===== config.mk =====
export PLATFORM = asap7
export DESIGN_NAME = mpu_bus_master
export DESIGN_NICKNAME = d
export VERILOG_FILES = /design/src/rtl/mpu_bus_master.sv
export SDC_FILE = /design/constraint.sdc
export NUM_CORES = 1
export LEC_CHECK = 0
export ABC_CLOCK_PERIOD_IN_PS = 265
export BUFFER_PORTS_ARGS = -buffer_cell BUFx2_ASAP7_75t_R
export CAP_MARGIN = 5
export CORE_MARGIN = 2.5
export CORE_UTILIZATION = 25
export CORNER = BC
export DETAILED_ROUTE_END_ITERATION = 8
export PLACE_DENSITY = 0.45
export SYNTH_ARGS = -nofsm -noshare
export SYNTH_HDL_FRONTEND = slang
export SYNTH_SLANG_ARGS = --single-unit
export TNS_END_PERCENT = 20

===== constraint.sdc =====
# times in ps, capacitances in fF
create_clock -name clk -period 265 [get_ports clk]
set_input_delay 39.75 -clock clk [delete_from_list [all_inputs] [get_ports clk]]
set_output_delay 39.75 -clock clk [all_outputs]
set_load 3 [all_outputs]

===== src/rtl/mpu_bus_master.sv =====
// mpu_bus_master
//   Host-side initiator for the ChronoCube MPU bus. Converts a valid/ready
//   command stream into timed, active-low bus cycles and returns read data
//   as a one-cycle response pulse.
//
//   Optional feature macro: MPU_MASTER_AUTOINC_EN
//     When defined, the cmd_inc port exists. A command accepted with
//     cmd_inc = 1 uses (last address + 1) instead of cmd_addr.
//
// Ports
//   clk, reset            clock, asynchronous active-high reset
//   cmd_valid/cmd_ready   command handshake (accept when both high)
//   cmd_write             1 = write, 0 = read
//   cmd_addr/data/be      command address, write data, byte enables (active high)
//   cmd_inc               auto-increment request (MPU_MASTER_AUTOINC_EN only)
//   rsp_valid/rsp_data    one-cycle completion pulse with read data (0 for writes)
//   busy                  transaction in progress (= ~cmd_ready)
//   _mpu_en/_mpu_rd/_mpu_wr/_mpu_be   active-low bus controls, all registered
//   mpu_addr/mpu_data_out registered address and write data
//   mpu_data_in           read data from the chip
module mpu_bus_master #(
  parameter int unsigned ADDR_WIDTH    = 16,
  parameter int unsigned DATA_WIDTH    = 16,
  parameter int unsigned SETUP_CYCLES  = 1,
  parameter int unsigned STROBE_CYCLES = 2,
  parameter int unsigned HOLD_CYCLES   = 1
) (
  input  logic                  clk,
  input  logic                  reset,
  input  logic                  cmd_valid,
  output logic                  cmd_ready,
  input  logic                  cmd_write,
  input  logic [ADDR_WIDTH-1:0] cmd_addr,
  input  logic [DATA_WIDTH-1:0] cmd_data,
  input  logic [1:0]            cmd_be,
`ifdef MPU_MASTER_AUTOINC_EN
  input  logic                  cmd_inc,
`endif
  output logic                  rsp_valid,
  output logic [DATA_WIDTH-1:0] rsp_data,
  output logic                  busy,
  output logic                  _mpu_en,
  output logic                  _mpu_rd,
  output logic                  _mpu_wr,
  output logic [1:0]            _mpu_be,
  output logic [ADDR_WIDTH-1:0] mpu_addr,
  output logic [DATA_WIDTH-1:0] mpu_data_out,
  input  logic [DATA_WIDTH-1:0] mpu_data_in
);

  typedef enum logic [1:0] {IDLE, SETUP, STROBE, HOLD} state_t;

  // A strobe of zero length makes no bus cycle, so it is stretched to one.
  localparam int unsigned STB_EFF  = (STROBE_CYCLES == 0) ? 1 : STROBE_CYCLES;
  // Counter reload values: a state lasting N cycles counts N-1 down to 0.
  localparam logic [3:0]  SETUP_LD = 4'(SETUP_CYCLES - 1);
  localparam logic [3:0]  STB_LD   = 4'(STB_EFF - 1);
  localparam logic [3:0]  HOLD_LD  = 4'(HOLD_CYCLES - 1);

  state_t                state, state_d;
  logic [3:0]            cnt, cnt_d;
  logic                  wr_lat, wr_d;
  logic [1:0]            be_lat, be_d;
  logic [ADDR_WIDTH-1:0] addr_d;
  logic                  accept, strobe_end;

  assign cmd_ready = (state == IDLE);
  assign busy      = ~cmd_ready;

  always_comb begin
    state_d    = state;
    cnt_d      = (cnt == 4'd0) ? 4'd0 : cnt - 4'd1;
    accept     = 1'b0;
    strobe_end = 1'b0;
    case (state)
      IDLE: begin
        if (cmd_valid) begin
          accept = 1'b1;
          if (SETUP_CYCLES != 0) begin
            state_d = SETUP;
            cnt_d   = SETUP_LD;
          end else begin
            state_d = STROBE;
            cnt_d   = STB_LD;
          end
        end
      end
      SETUP: begin
        if (cnt == 4'd0) begin
          state_d = STROBE;
          cnt_d   = STB_LD;
        end
      end
      STROBE: begin
        if (cnt == 4'd0) begin
          strobe_end = 1'b1;
          if (HOLD_CYCLES != 0) begin
            state_d = HOLD;
            cnt_d   = HOLD_LD;
          end else begin
            state_d = IDLE;
          end
        end
      end
      HOLD: begin
        if (cnt == 4'd0) state_d = IDLE;
      end
      default: state_d = IDLE;
    endcase
  end

  // Next-cycle view of the latched command, so the registered bus outputs
  // switch on the same edge that accepts the command.
  assign wr_d = accept ? cmd_write : wr_lat;
  assign be_d = accept ? cmd_be    : be_lat;

`ifdef MPU_MASTER_AUTOINC_EN
  // mpu_addr still holds the previous transaction's address (0 after reset).
  assign addr_d = cmd_inc ? mpu_addr + ADDR_WIDTH'(1) : cmd_addr;
`else
  assign addr_d = cmd_addr;
`endif

  always_ff @(posedge clk or posedge reset) begin
    if (reset) begin
      state  <= IDLE;
      cnt    <= 4'd0;
      wr_lat <= 1'b0;
      be_lat <= 2'b00;
    end else begin
      state <= state_d;
      cnt   <= cnt_d;
      if (accept) begin
        wr_lat <= cmd_write;
        be_lat <= cmd_be;
      end
    end
  end

  always_ff @(posedge clk or posedge reset) begin
    if (reset) begin
      _mpu_en      <= 1'b1;
      _mpu_rd      <= 1'b1;
      _mpu_wr      <= 1'b1;
      _mpu_be      <= 2'b11;
      mpu_addr     <= '0;
      mpu_data_out <= '0;
      rsp_valid    <= 1'b0;
      rsp_data     <= '0;
    end else begin
      _mpu_en   <= (state_d == IDLE);
      _mpu_rd   <= !((state_d == STROBE) && !wr_d);
      _mpu_wr   <= !((state_d == STROBE) &&  wr_d);
      _mpu_be   <= (state_d == IDLE) ? 2'b11 : ~be_d;
      rsp_valid <= (state != IDLE) && (state_d == IDLE);
      if (accept) begin
        mpu_addr <= addr_d;
        if (cmd_write) mpu_data_out <= cmd_data;
      end
      // Read data is sampled on the edge closing the last strobe cycle; it
      // stays put through HOLD until rsp_valid presents it.
      if (strobe_end) rsp_data <= wr_lat ? '0 : mpu_data_in;
    end
  end

endmodule


Yosys cells after proc, flatten, opt, wreduce, memory -nomap -nowiden
Index checks and enable logic that the tools add are counted.
{ "word_totals": {"reg_bits": 63, "output_inout_bits": 56} }
{ "classes": {"n_eq_ne": 4, "n_mux": 18, "bitwise_logic": 2, "n_addsub": 1, "n_reduce_logical": 11} }
{ "op_table": {"columns": ["operator", "count"], "rows": [
  ["$mux 16", 1],
  ["$mux 4", 4],
  ["$mux 2", 6],
  ["$pmux 4 s3", 1],
  ["$pmux 2 s4", 1],
  ["$eq 2x2->1 const B", 3],
  ["$mux 1", 5],
  ["$logic_not 2->1", 2],
  ["$logic_not 4->1", 1],
  ["$sub 4x1->4 const B", 1],
  ["$logic_and 1x1->1", 3],
  ["$logic_not 1->1", 3],
  ["$eq 2x1->1 const B", 1],
  ["$not 2->2", 1],
  ["$reduce_and 2->1", 1],
  ["$reduce_bool 2->1", 1],
  ["$not 1->1", 1]
]} }

Longest topological paths before layout
Gate-level depths: netlist of the first run.
{ "logic_depth": {"ltp_word": 6, "depth_mapped": 5} }

Worst setup path before layout of the first run
OpenSTA, ideal clock, no wires.
{ "synth_timing": {"kind": "register -> register", "start": "register state[0]", "end": "register mpu_data_out[0]", "setup_time_ps": 14.6, "path_slack_ps": 102.8, "period_less_slack_ps": 162.2, "n_path_buf": 1, "required_time_ps": 250.4, "arrival_time_ps": 147.6, "stages_incl_launch_ff": 5, "cell_sequence": "DFFASRHQNx1 -> AND4x2 -> BUFx6f -> OR2x2 -> OA21x2"} }
{ "synth_between": {"elab_chain_len": 3} }
{ "synth_lines": {"columns": ["item", "line_no", "text"], "rows": [
  ["from (decl)", "60", "state_t state, state_d;"],
  ["from (signal assigned)", "131", "state <= state_d;"],
  ["$logic_not 2->1", "75", "case (state)"],
  ["$mux 1", "75", null],
  ["$reduce_and 2->1 (no source line)", null, null],
  ["to (signal assigned)", "158", "if (cmd_write) mpu_data_out <= cmd_data;"],
  ["to (decl)", "47", "output logic [DATA_WIDTH-1:0] mpu_data_out,"]
]} }
No other way between the ends.
A chain may end at the register's enable or synchronous reset.

Worst setup path in the final report of the first run
{ "layout_timing": {"start": "register state[1]", "end": "output cmd_ready"} }
{ "layout_between": {"elab_chain_len": 1} }
{ "layout_lines": {"columns": ["item", "line_no", "text"], "rows": [
  ["$logic_not 2->1", "67", "assign cmd_ready = (state == IDLE);"],
  ["to (decl)", "31", "output logic cmd_ready,"]
]} }
No other way between the ends.

==> results of run 1 <==
-- kinds of logic (layout without fill, tap and decap cells) --
logic type             after synthesis  after routing
AO/OA/AOI/OAI                       65             65
AND/OR/NAND/NOR                     70             70
flip-flops                          63             63
buffers and inverters               79            189
other                                1             63
XOR/XNOR                             1              1
-- where the power goes --
| group | switching [W] | internal, W | leakage (nW) |
|---|---|---|---|
| Sequential | 0.0000855 | 0.000588 | 7.40 |
| Combinational | 0.000486 | 0.000458 | 17.5 |
| Clock | 0.000141 | 0.000148 | 1.45 |
| Total | 0.000712 | 0.00119 | 26.4 |
-- through the flow --
step	instance area, um2	power, W	std cells	hold slack, ps
2_1_floorplan	45.1	0.00143	341	42.7
3_3_place_gp	54.2	0.00164	529	48.6
4_1_cts	56.0	0.00193	545	3.66
3_5_place_dp	54.2	0.00164	529	48.7
6_report	56.0	0.00191	545	5.70
5_1_grt	56.0	0.00199	545	1.91
-- state kept, by name, summed over array words and instances (netlist names) --
signal        flops
mpu_addr         16
mpu_data_out     16
rsp_data         16
cnt               4
_mpu_be           2
be_lat            2
state             2
_mpu_en           1
_mpu_rd           1
_mpu_wr           1
rsp_valid         1
wr_lat            1
-- cells in the final DEF, fill, tap and decap left out, types with 4 or more instances in the layout --
cell         instances
AND5x1              16
BUFx4                9
OR3x1                4
BUFx2              109
AO21x2              16
OA21x2              36
AO21x1               8
DFFASRHQNx1         63
INVx1               60
TIEHIx1             63
OR2x2               32
-- layout make-up --
type	count	area, um2
inverter	62	2.76
multi-input combinational	136	13.9
fill	870	108
sequential	63	23.9
tie	63	2.76
timing repair buffer	111	8.18
tap	94	2.74
clock buffer	12	1.50
clock inverter	4	0.321
-- path summary, 6_finish.rpt --
| path | startpoint | to | slack (ps) | depth (start not counted) |
|---|---|---|---|---|
| setup / recovery | state[1]$_DFF_PP0_ | cmd_ready | 50 | 3 |
| hold / removal | cmd_data[14] | mpu_data_out[14]$_DFFE_PP0P_ | 6 | 2 |
| setup reg to reg | state[1]$_DFF_PP0_ | rsp_data[13]$_DFFE_PP0P_ | 53 | 3 |
| hold reg to reg | mpu_addr[5]$_DFFE_PP0P_ | mpu_addr[5]$_DFFE_PP0P_ | 49 | 2 |
| max in group asynchronous | reset | rsp_data[6]$_DFFE_PP0P_ | 176 | 3 |
| min in group asynchronous | reset | mpu_addr[14]$_DFFE_PP0P_ | 15 | 2 |
-- layer usage --
| metal | part of all wire (%) | vias to the layer above |
|---|---|---|
| M7 | 0 | - |
| M6 | 0 | 0 |
| M5 | 7.2 | 0 |
| M4 | 15 | 69 |
| M3 | 40 | 165 |
| M2 | 37 | 1584 |
| M1 | - | 1161 |
==> flow_summary.toml, run 1 <==
[status]
status = "finished, final reports clean"

[placement]
post-dp-hpwl_um = 861
port_buffers = 109
place_ws_ps = 58.8
place.gp.congestion = 0.520

[routing]
m4_length_um = 173
first_pass_iters = 4
detail_route.vias_per_cell = 5.47
num_vias = 2979
drt-initial-drc-count = 33
drc_errors = 0
m3_length_um = 455
drt-total-wl_um = 1130
ant_nets = 0
m2_length_um = 420
wire_per_inst_um = 2.07

[synth]
ys_ff_latch = 63
yosysSeqAreaShare_pct = 56.4
synth.cell_area_um2 = 42.3
synthCells = 279
yosys.area_share.simple_pct = 16.8
synth_compound_area_share_pct = 15.6
synth_top_area_share_pct = 56.4
async_flop_share_pct = 100
synth.most_common_cell = "DFFASRHQNx1"
synth.largest_area_cell = "DFFASRHQNx1"
yosysWarnings = 1
synth_comb_area_leader = "simple AND/OR/NAND/NOR gates"
synthAdderAreaFrac_pct = 0
synthTopCellsByArea = "DFFASRHQNx1 56%, OA21x2 8.7%, OR2x2 6.6%"
yosys-top-cells-count = "63 x DFFASRHQNx1, 61 x INVx1, 36 x OA21x2, 32 x OR2x2"
synth_ff_type = "DFFASRHQNx1"
synth_xor_area_share_pct = 0.379
syn_area_per_cell_um2 = 0.152
synth.distinct_cells = 28

[floorplan]
die_width_um = 18.0
placementRows = 47
die_area_um2 = 324
start_util_pct = 25.7
die_y_um = 18.0
pin_count = 110
coreArea_um2 = 164

[grt]
m3_usage_pct = 7.12
grt_max_degree = 37
busiest_layer = "M2"
gr-total-overflow = 0
m2_usage_pct = 8.45
grt.total_usage_pct = 4.33
grt_first_pass_wirelength_um = 1710
m4_usage_pct = 3.73
grt_pass1_vias = 2953

[timing]
relSlewSlack_pct = 57.0
max_freq_ghz = 4.65
fin_crit_ps = 215
setup_viol = 0
fin_crit_sh_pct = 81.1
skew_ps = 2.09
fin_setup_tns_ps = 0
worst_slack_ps = 50.0
rsz0062_at_grt = "false"
hold_violations = 0
slew_violations = 0
tightest_slew_ps = 137

[power_and_ir_drop]
ir_worst_vdd_uv = 3680
powerDensity_nw_per_um2 = 34000
power.leakage_nw = 26.4

[cells_and_area]
drive_gt1_share_pct = 49.7
diodes = 0
syn2layout_area_growth_pct = 32.4
final_nets = 500
utilization_pct = 34.1

[worst_setup_path]
critical_path_arrival_ps = 175
worst_ep_required_time_ps = 225
timing_worst_setup_path_type = "reg -> out"
critPathMaxStageDelay_ps = 70
worst_path_max_delay_cell = "DFFASRHQNx1"
worstSetupEndpointType = "output port"
critPathMaxFanout = 8
critPathTopFamily = "flip-flops"
cp_num_buf_inv = 2
path_cells = "NAND2x2 -> INVx1 -> BUFx2"
critPathLaunchType = "flip-flop"

[worst_hold_path]
hold_path.class = "in -> reg"

[cts]
cts_tree = "built"
cts_setup_buffers = 0
clock_latency_ps = 46
clock-sinks = 63
cts_buffer_depth = 2
htreeDepth = 3
numCtsBuffers = 9
path_clk_slew_ps = 17
cts_resized = 0
root_buffer = "BUFx4"
cts_hold_buf = 0

[run]
max_cap_violations = 0
(Power assumes the default switching activity.)
==> run 2: changes to the inputs <==
--- a/config.mk
+++ b/config.mk
@@ -5,7 +5,7 @@
 export SDC_FILE = /design/constraint.sdc
 export NUM_CORES = 1
 export LEC_CHECK = 0
-export ABC_CLOCK_PERIOD_IN_PS = 265
+export ABC_CLOCK_PERIOD_IN_PS = 200
 export BUFFER_PORTS_ARGS = -buffer_cell BUFx2_ASAP7_75t_R
 export CAP_MARGIN = 5
 export CORE_MARGIN = 2.5
==> constraint.sdc (replaced) <==
# times in ps, capacitances in fF
create_clock -name clk -period 200 [get_ports clk]
set_input_delay 30 -clock clk [delete_from_list [all_inputs] [get_ports clk]]
set_output_delay 30 -clock clk [all_outputs]
set_load 3 [all_outputs]
==> flow_summary.toml, run 2 (same netlist as run 1, synthesis figures left out) <==
[floorplan]
pin_count = 110
die_area_um2 = 324
coreArea_um2 = 164
die_y_um = 18.0
die_width_um = 18.0
placementRows = 47
start_util_pct = 25.7

[power_and_ir_drop]
swShare_pct = 38.6
ir_worst_vdd_uv = 5210
combPwrFrac_pct = 52.3
p_int_w = 0.00156
pwr-share-seq_pct = 34.1
switchingPower_w = 0.000977
power.share.clock_pct = 13.6
power.leakage_nw = 27.6
power_w = 0.00254
powerDensity_nw_per_um2 = 43700

[routing]
num_vias = 3136
drc_errors = 0
drt-initial-drc-count = 28
detail_route.vias_per_cell = 5.48
wire_per_inst_um = 1.99
ant_nets = 0
drt-total-wl_um = 1140
first_pass_iters = 2

[cts]
numCtsBuffers = 9
cts_resized = 0
path_clk_slew_ps = 19
clock-sinks = 63
clock_latency_ps = 47
cts_tree = "built"
root_buffer = "BUFx4"
htreeDepth = 3
cts_buffer_depth = 2

[cells_and_area]
multi_input_area_um2 = 13.9
syn2layout_area_growth_pct = 36.9
final_nets = 527
fin_cells = 572
reg_top3 = "mpu_addr x16, mpu_data_out x16, rsp_data x16"
diodes = 0
utilization_pct = 35.2
final_common_cell = "BUFx2"
fill_cells = 832
seq_area_um2 = 23.9
drive_gt1_share_pct = 52.5
final_cell_mix = "128 x BUFx2, 63 x DFFASRHQNx1, 63 x TIEHIx1"

[placement]
place.gp.congestion = 0.518
dpl.cell_count = 535
place_ws_ps = 24.5
post-dp-hpwl_um = 878
port_buffers = 109

[status]
status = "finished, final reports clean"

[timing]
skew_ps = 2.93
max_freq_ghz = 5.54
tightest_slew_ps = 89.1
worst_slack_ps = 19.5
fin_crit_sh_pct = 90.3
relSlewSlack_pct = 72.2
rsz0062_at_grt = "false"
slew_violations = 0
fin_setup_tns_ps = 0
setup_viol = 0
hold_violations = 0
fin_crit_ps = 181

[worst_setup_path]
critPathLaunchType = "flip-flop"
timing.rr.start = "state[0]$_DFF_PP0_"
worstSetupStartpoint = "state[0]$_DFF_PP0_"
critical_path_arrival_ps = 224
worst_ep_required_time_ps = 243
timing_worst_setup_path_type = "reg -> reg"
worstSetupEndpointType = "flip-flop"
critPathMaxFanout = 16

[worst_hold_path]
hold_path.class = "in -> reg"
min-delay-start = "cmd_addr[9]"

[grt]
grt_pass1_vias = 3074
grt_max_degree = 33
gr-total-overflow = 0
grt_first_pass_wirelength_um = 1740
grt.total_usage_pct = 4.34

[run]
max_cap_violations = 0
run 2: layer usage:
layer | vias to the layer above | GRT usage (%) | share of wire [%] | wire, um
M4 | 65 | 3.61 | 15 | 166
M1 | 1215 | - | - | -
M7 | - | 0 | 0 | 0
M5 | 2 | 2.23 | 6.5 | 74
M3 | 174 | 7.43 | 42 | 472
M6 | 0 | 0 | 0 | 0
M2 | 1680 | 8.39 | 37 | 425
run 2: stage by stage:
stage                     hold WS [ps]  area [um2]
final                             5.51        58.0
after CTS                         3.38        57.9
after global routing              2.49        58.0
after floorplan                   32.9        45.1
after global placement            46.4        54.8
after detailed placement          46.6        54.8
run 2: cell type report:
cell class	count	share of cell area, %
Sequential cell	63	41.2
Multi-Input combinational cell	136	24.0
Timing Repair Buffer	138	17.8
Inverter	62	4.75
Tie cell	63	4.75
Tap cell	94	4.73
Clock buffer	9	1.58
Clock inverter	7	1.16
run 2: worst max-delay path: stages, from the launching register on:
cell         delay [ps]
DFFASRHQNx1          53
BUFx3                22
BUFx3                16
INVx3                 8
OR4x2                49
AO21x2               25
run 2: worst paths after layout:
path	to	slack, ps	cells after the start
max	rsp_data[13]$_DFFE_PP0P_	19	5
min	mpu_addr[9]$_DFFE_PP0P_	6	3
max reg2reg	rsp_data[13]$_DFFE_PP0P_	19	5
min reg2reg	mpu_addr[5]$_DFFE_PP0P_	49	2
max in group asynchronous	mpu_data_out[9]$_DFFE_PP0P_	133	4
min in group asynchronous	rsp_valid$_DFF_PP0_	11	3
run 2: power groups by stage:
stage / Sequential, W / Combinational, W / Clock, W
floorplan: 0.000866 / 0.00103 / 0
CTS: 0.000872 / 0.00134 / 0.000354
global route: 0.000875 / 0.00140 / 0.000366
finish: 0.000865 / 0.00133 / 0.000344
detailed placement: 0.000895 / 0.00131 / 0
global placement: 0.000894 / 0.00131 / 0
run 2: repair_timing:
item | 4_1_cts | 5_1_grt
hold endpoints to repair | 35 | 0
pin swaps | 0 | 0
setup endpoints to repair | 1 | 1
cloned | 0 | 0
setup buffers | 1 | 1
hold buffers | 19 | 0
==> run 3: changes to the inputs <==
--- a/config.mk
+++ b/config.mk
@@ -6,7 +6,7 @@
 export NUM_CORES = 1
 export LEC_CHECK = 0
 export ABC_CLOCK_PERIOD_IN_PS = 200
-export BUFFER_PORTS_ARGS = -buffer_cell BUFx2_ASAP7_75t_R
+export BUFFER_PORTS_ARGS = -buffer_cell BUFx3_ASAP7_75t_R
 export CAP_MARGIN = 5
 export CORE_MARGIN = 2.5
 export CORE_UTILIZATION = 25
==> flow_summary.toml, run 3 (same netlist as run 1, synthesis figures left out) <==
[status]
status = "finished, final reports clean"

[routing]
drt-initial-drc-count = 20
num_vias = 3065
wire_per_inst_um = 2.00
first_pass_iters = 3
drt-total-wl_um = 1140
m3_length_um = 475
routed.top_layer = "M5"
detail_route.vias_per_cell = 5.35
m2_length_um = 440
m4_length_um = 147
ant_nets = 0
drc_errors = 0

[power_and_ir_drop]
ir_worst_vdd_uv = 6530
powerDensity_nw_per_um2 = 45200
power.leakage_nw = 30.8

[cells_and_area]
fin_cells = 573
syn2layout_area_growth_pct = 42.0
final_nets = 528
reg_top3 = "mpu_addr x16, mpu_data_out x16, rsp_data x16"
final_cell_mix = "118 x BUFx3, 63 x DFFASRHQNx1, 63 x TIEHIx1"
diodes = 0
final_common_cell = "BUFx3"
design_area_um2 = 60.1
drive_gt1_share_pct = 52.6

[timing]
tightest_slew_ps = 95.9
max_freq_ghz = 5.25
skew_ps = 2.25
fin_crit_ps = 191
setup_viol = 0
fin_crit_sh_pct = 95.3
slew_violations = 0
hold_violations = 0
relSlewSlack_pct = 70.0

[cts]
clock-sinks = 63
numCtsBuffers = 9
htreeDepth = 3
root_buffer = "BUFx4"
clock_latency_ps = 46
cts_tree = "built"
cts_resized = 0
path_clk_slew_ps = 16
cts_buffer_depth = 2

[floorplan]
start_util_pct = 25.7
die_y_um = 18.0
placementRows = 47
coreArea_um2 = 164
die_width_um = 18.0
die_area_um2 = 324
pin_count = 110

[placement]
dpl.cell_count = 535
port_buffers = 109
post-dp-hpwl_um = 892
place.gp.congestion = 0.503
placedInstanceArea_um2 = 56.4

[grt]
gr-total-overflow = 0
grt_pass1_vias = 2980
grt_max_degree = 29
grt.total_usage_pct = 4.37
grt_first_pass_wirelength_um = 1730

[worst_setup_path]
critPathLaunchType = "flip-flop"
worst_path_max_delay_cell = "DFFASRHQNx1"
timing_worst_setup_path_type = "reg -> out"
path_cells = "BUFx6f -> NAND2x2 -> INVx1 -> BUFx3"
critPathMaxStageDelay_ps = 47
critical_path_arrival_ps = 161
critPathMaxFanout = 20
worst_ep_required_time_ps = 170
worstSetupEndpointType = "output port"

[run]
max_cap_violations = 0

[worst_hold_path]
hold_path.class = "in -> reg"
-- run 3: changes by cell type in the layout (fill, tap and decap cells not counted) --
cell	change
BUFx12	+4
BUFx2	-109
BUFx3	+110
INVx3	+1
INVx5	-5
-- run 3: critical path, delay by kind of cell, from the launching register on --
family,cells,cell delay (ps)
AND/OR/NAND/NOR,1,15
buffers and inverters,3,50
flip-flops,1,47
-- run 3: power breakdown --
| part | switching, W | internal (W) |
|---|---|---|
| clock network | 0.000182 | 0.000249 |
| logic | 0.000687 | 0.000733 |
| registers | 0.0000870 | 0.000779 |
-- run 3: path summary, 6_finish.rpt --
path | start | endpoint | cells after the start | slack, ps
setup / recovery | state[0]$_DFF_PP0_ | cmd_ready | 4 | 9
hold / removal | cmd_addr[9] | mpu_addr[9]$_DFFE_PP0P_ | 3 | 6
setup reg to reg | state[1]$_DFF_PP0_ | rsp_data[13]$_DFFE_PP0P_ | 5 | 21
hold reg to reg | mpu_addr[3]$_DFFE_PP0P_ | mpu_addr[3]$_DFFE_PP0P_ | 2 | 50
max in group asynchronous | reset | mpu_data_out[9]$_DFFE_PP0P_ | 4 | 126
min in group asynchronous | reset | be_lat[0]$_DFF_PP0_ | 3 | 13
-- run 3: area by class of cell --
type                            count  area (um2)
Clock inverter                      3       0.233
Fill cell                         839         104
Tie cell                           63        2.76
Inverter                           62        2.76
Timing Repair Buffer              139        12.0
Multi-Input combinational cell    136        13.9
Tap cell                           94        2.74
Sequential cell                    63        23.9
Clock buffer                       13        1.85
-- run 3: stage by stage --
step                worst slack, ps  power [W]  utilization, %  setup TNS [ps]  hold slack (ps)
floorplan                      37.8    0.00189               -               0             32.9
global placement               24.4    0.00229            34.3               0             45.5
detailed placement             23.1    0.00230            34.3               0             45.7
CTS                            1.29    0.00274            36.4               0            0.414
global route                 -0.102    0.00283            36.6          -0.102             2.58
finish                         9.38    0.00272            36.6               0             6.04
-- run 3: metal layers --
metal  vias up  global-route usage, %
M1        1217                      -
M2        1618                   8.66
M3         161                   7.46
M4          69                   3.31
M5           0                   2.34
M6           0                      0
M7           -                      0
-- run 3: repair_timing --
| action | in CTS | in global routing |
|---|---|---|
| setup endpoints to repair | 2 | 1 |
| setup buffers | 1 | 2 |
| hold buffers | 18 | 1 |
| endpoints found under the hold margin | 18 | 5 |
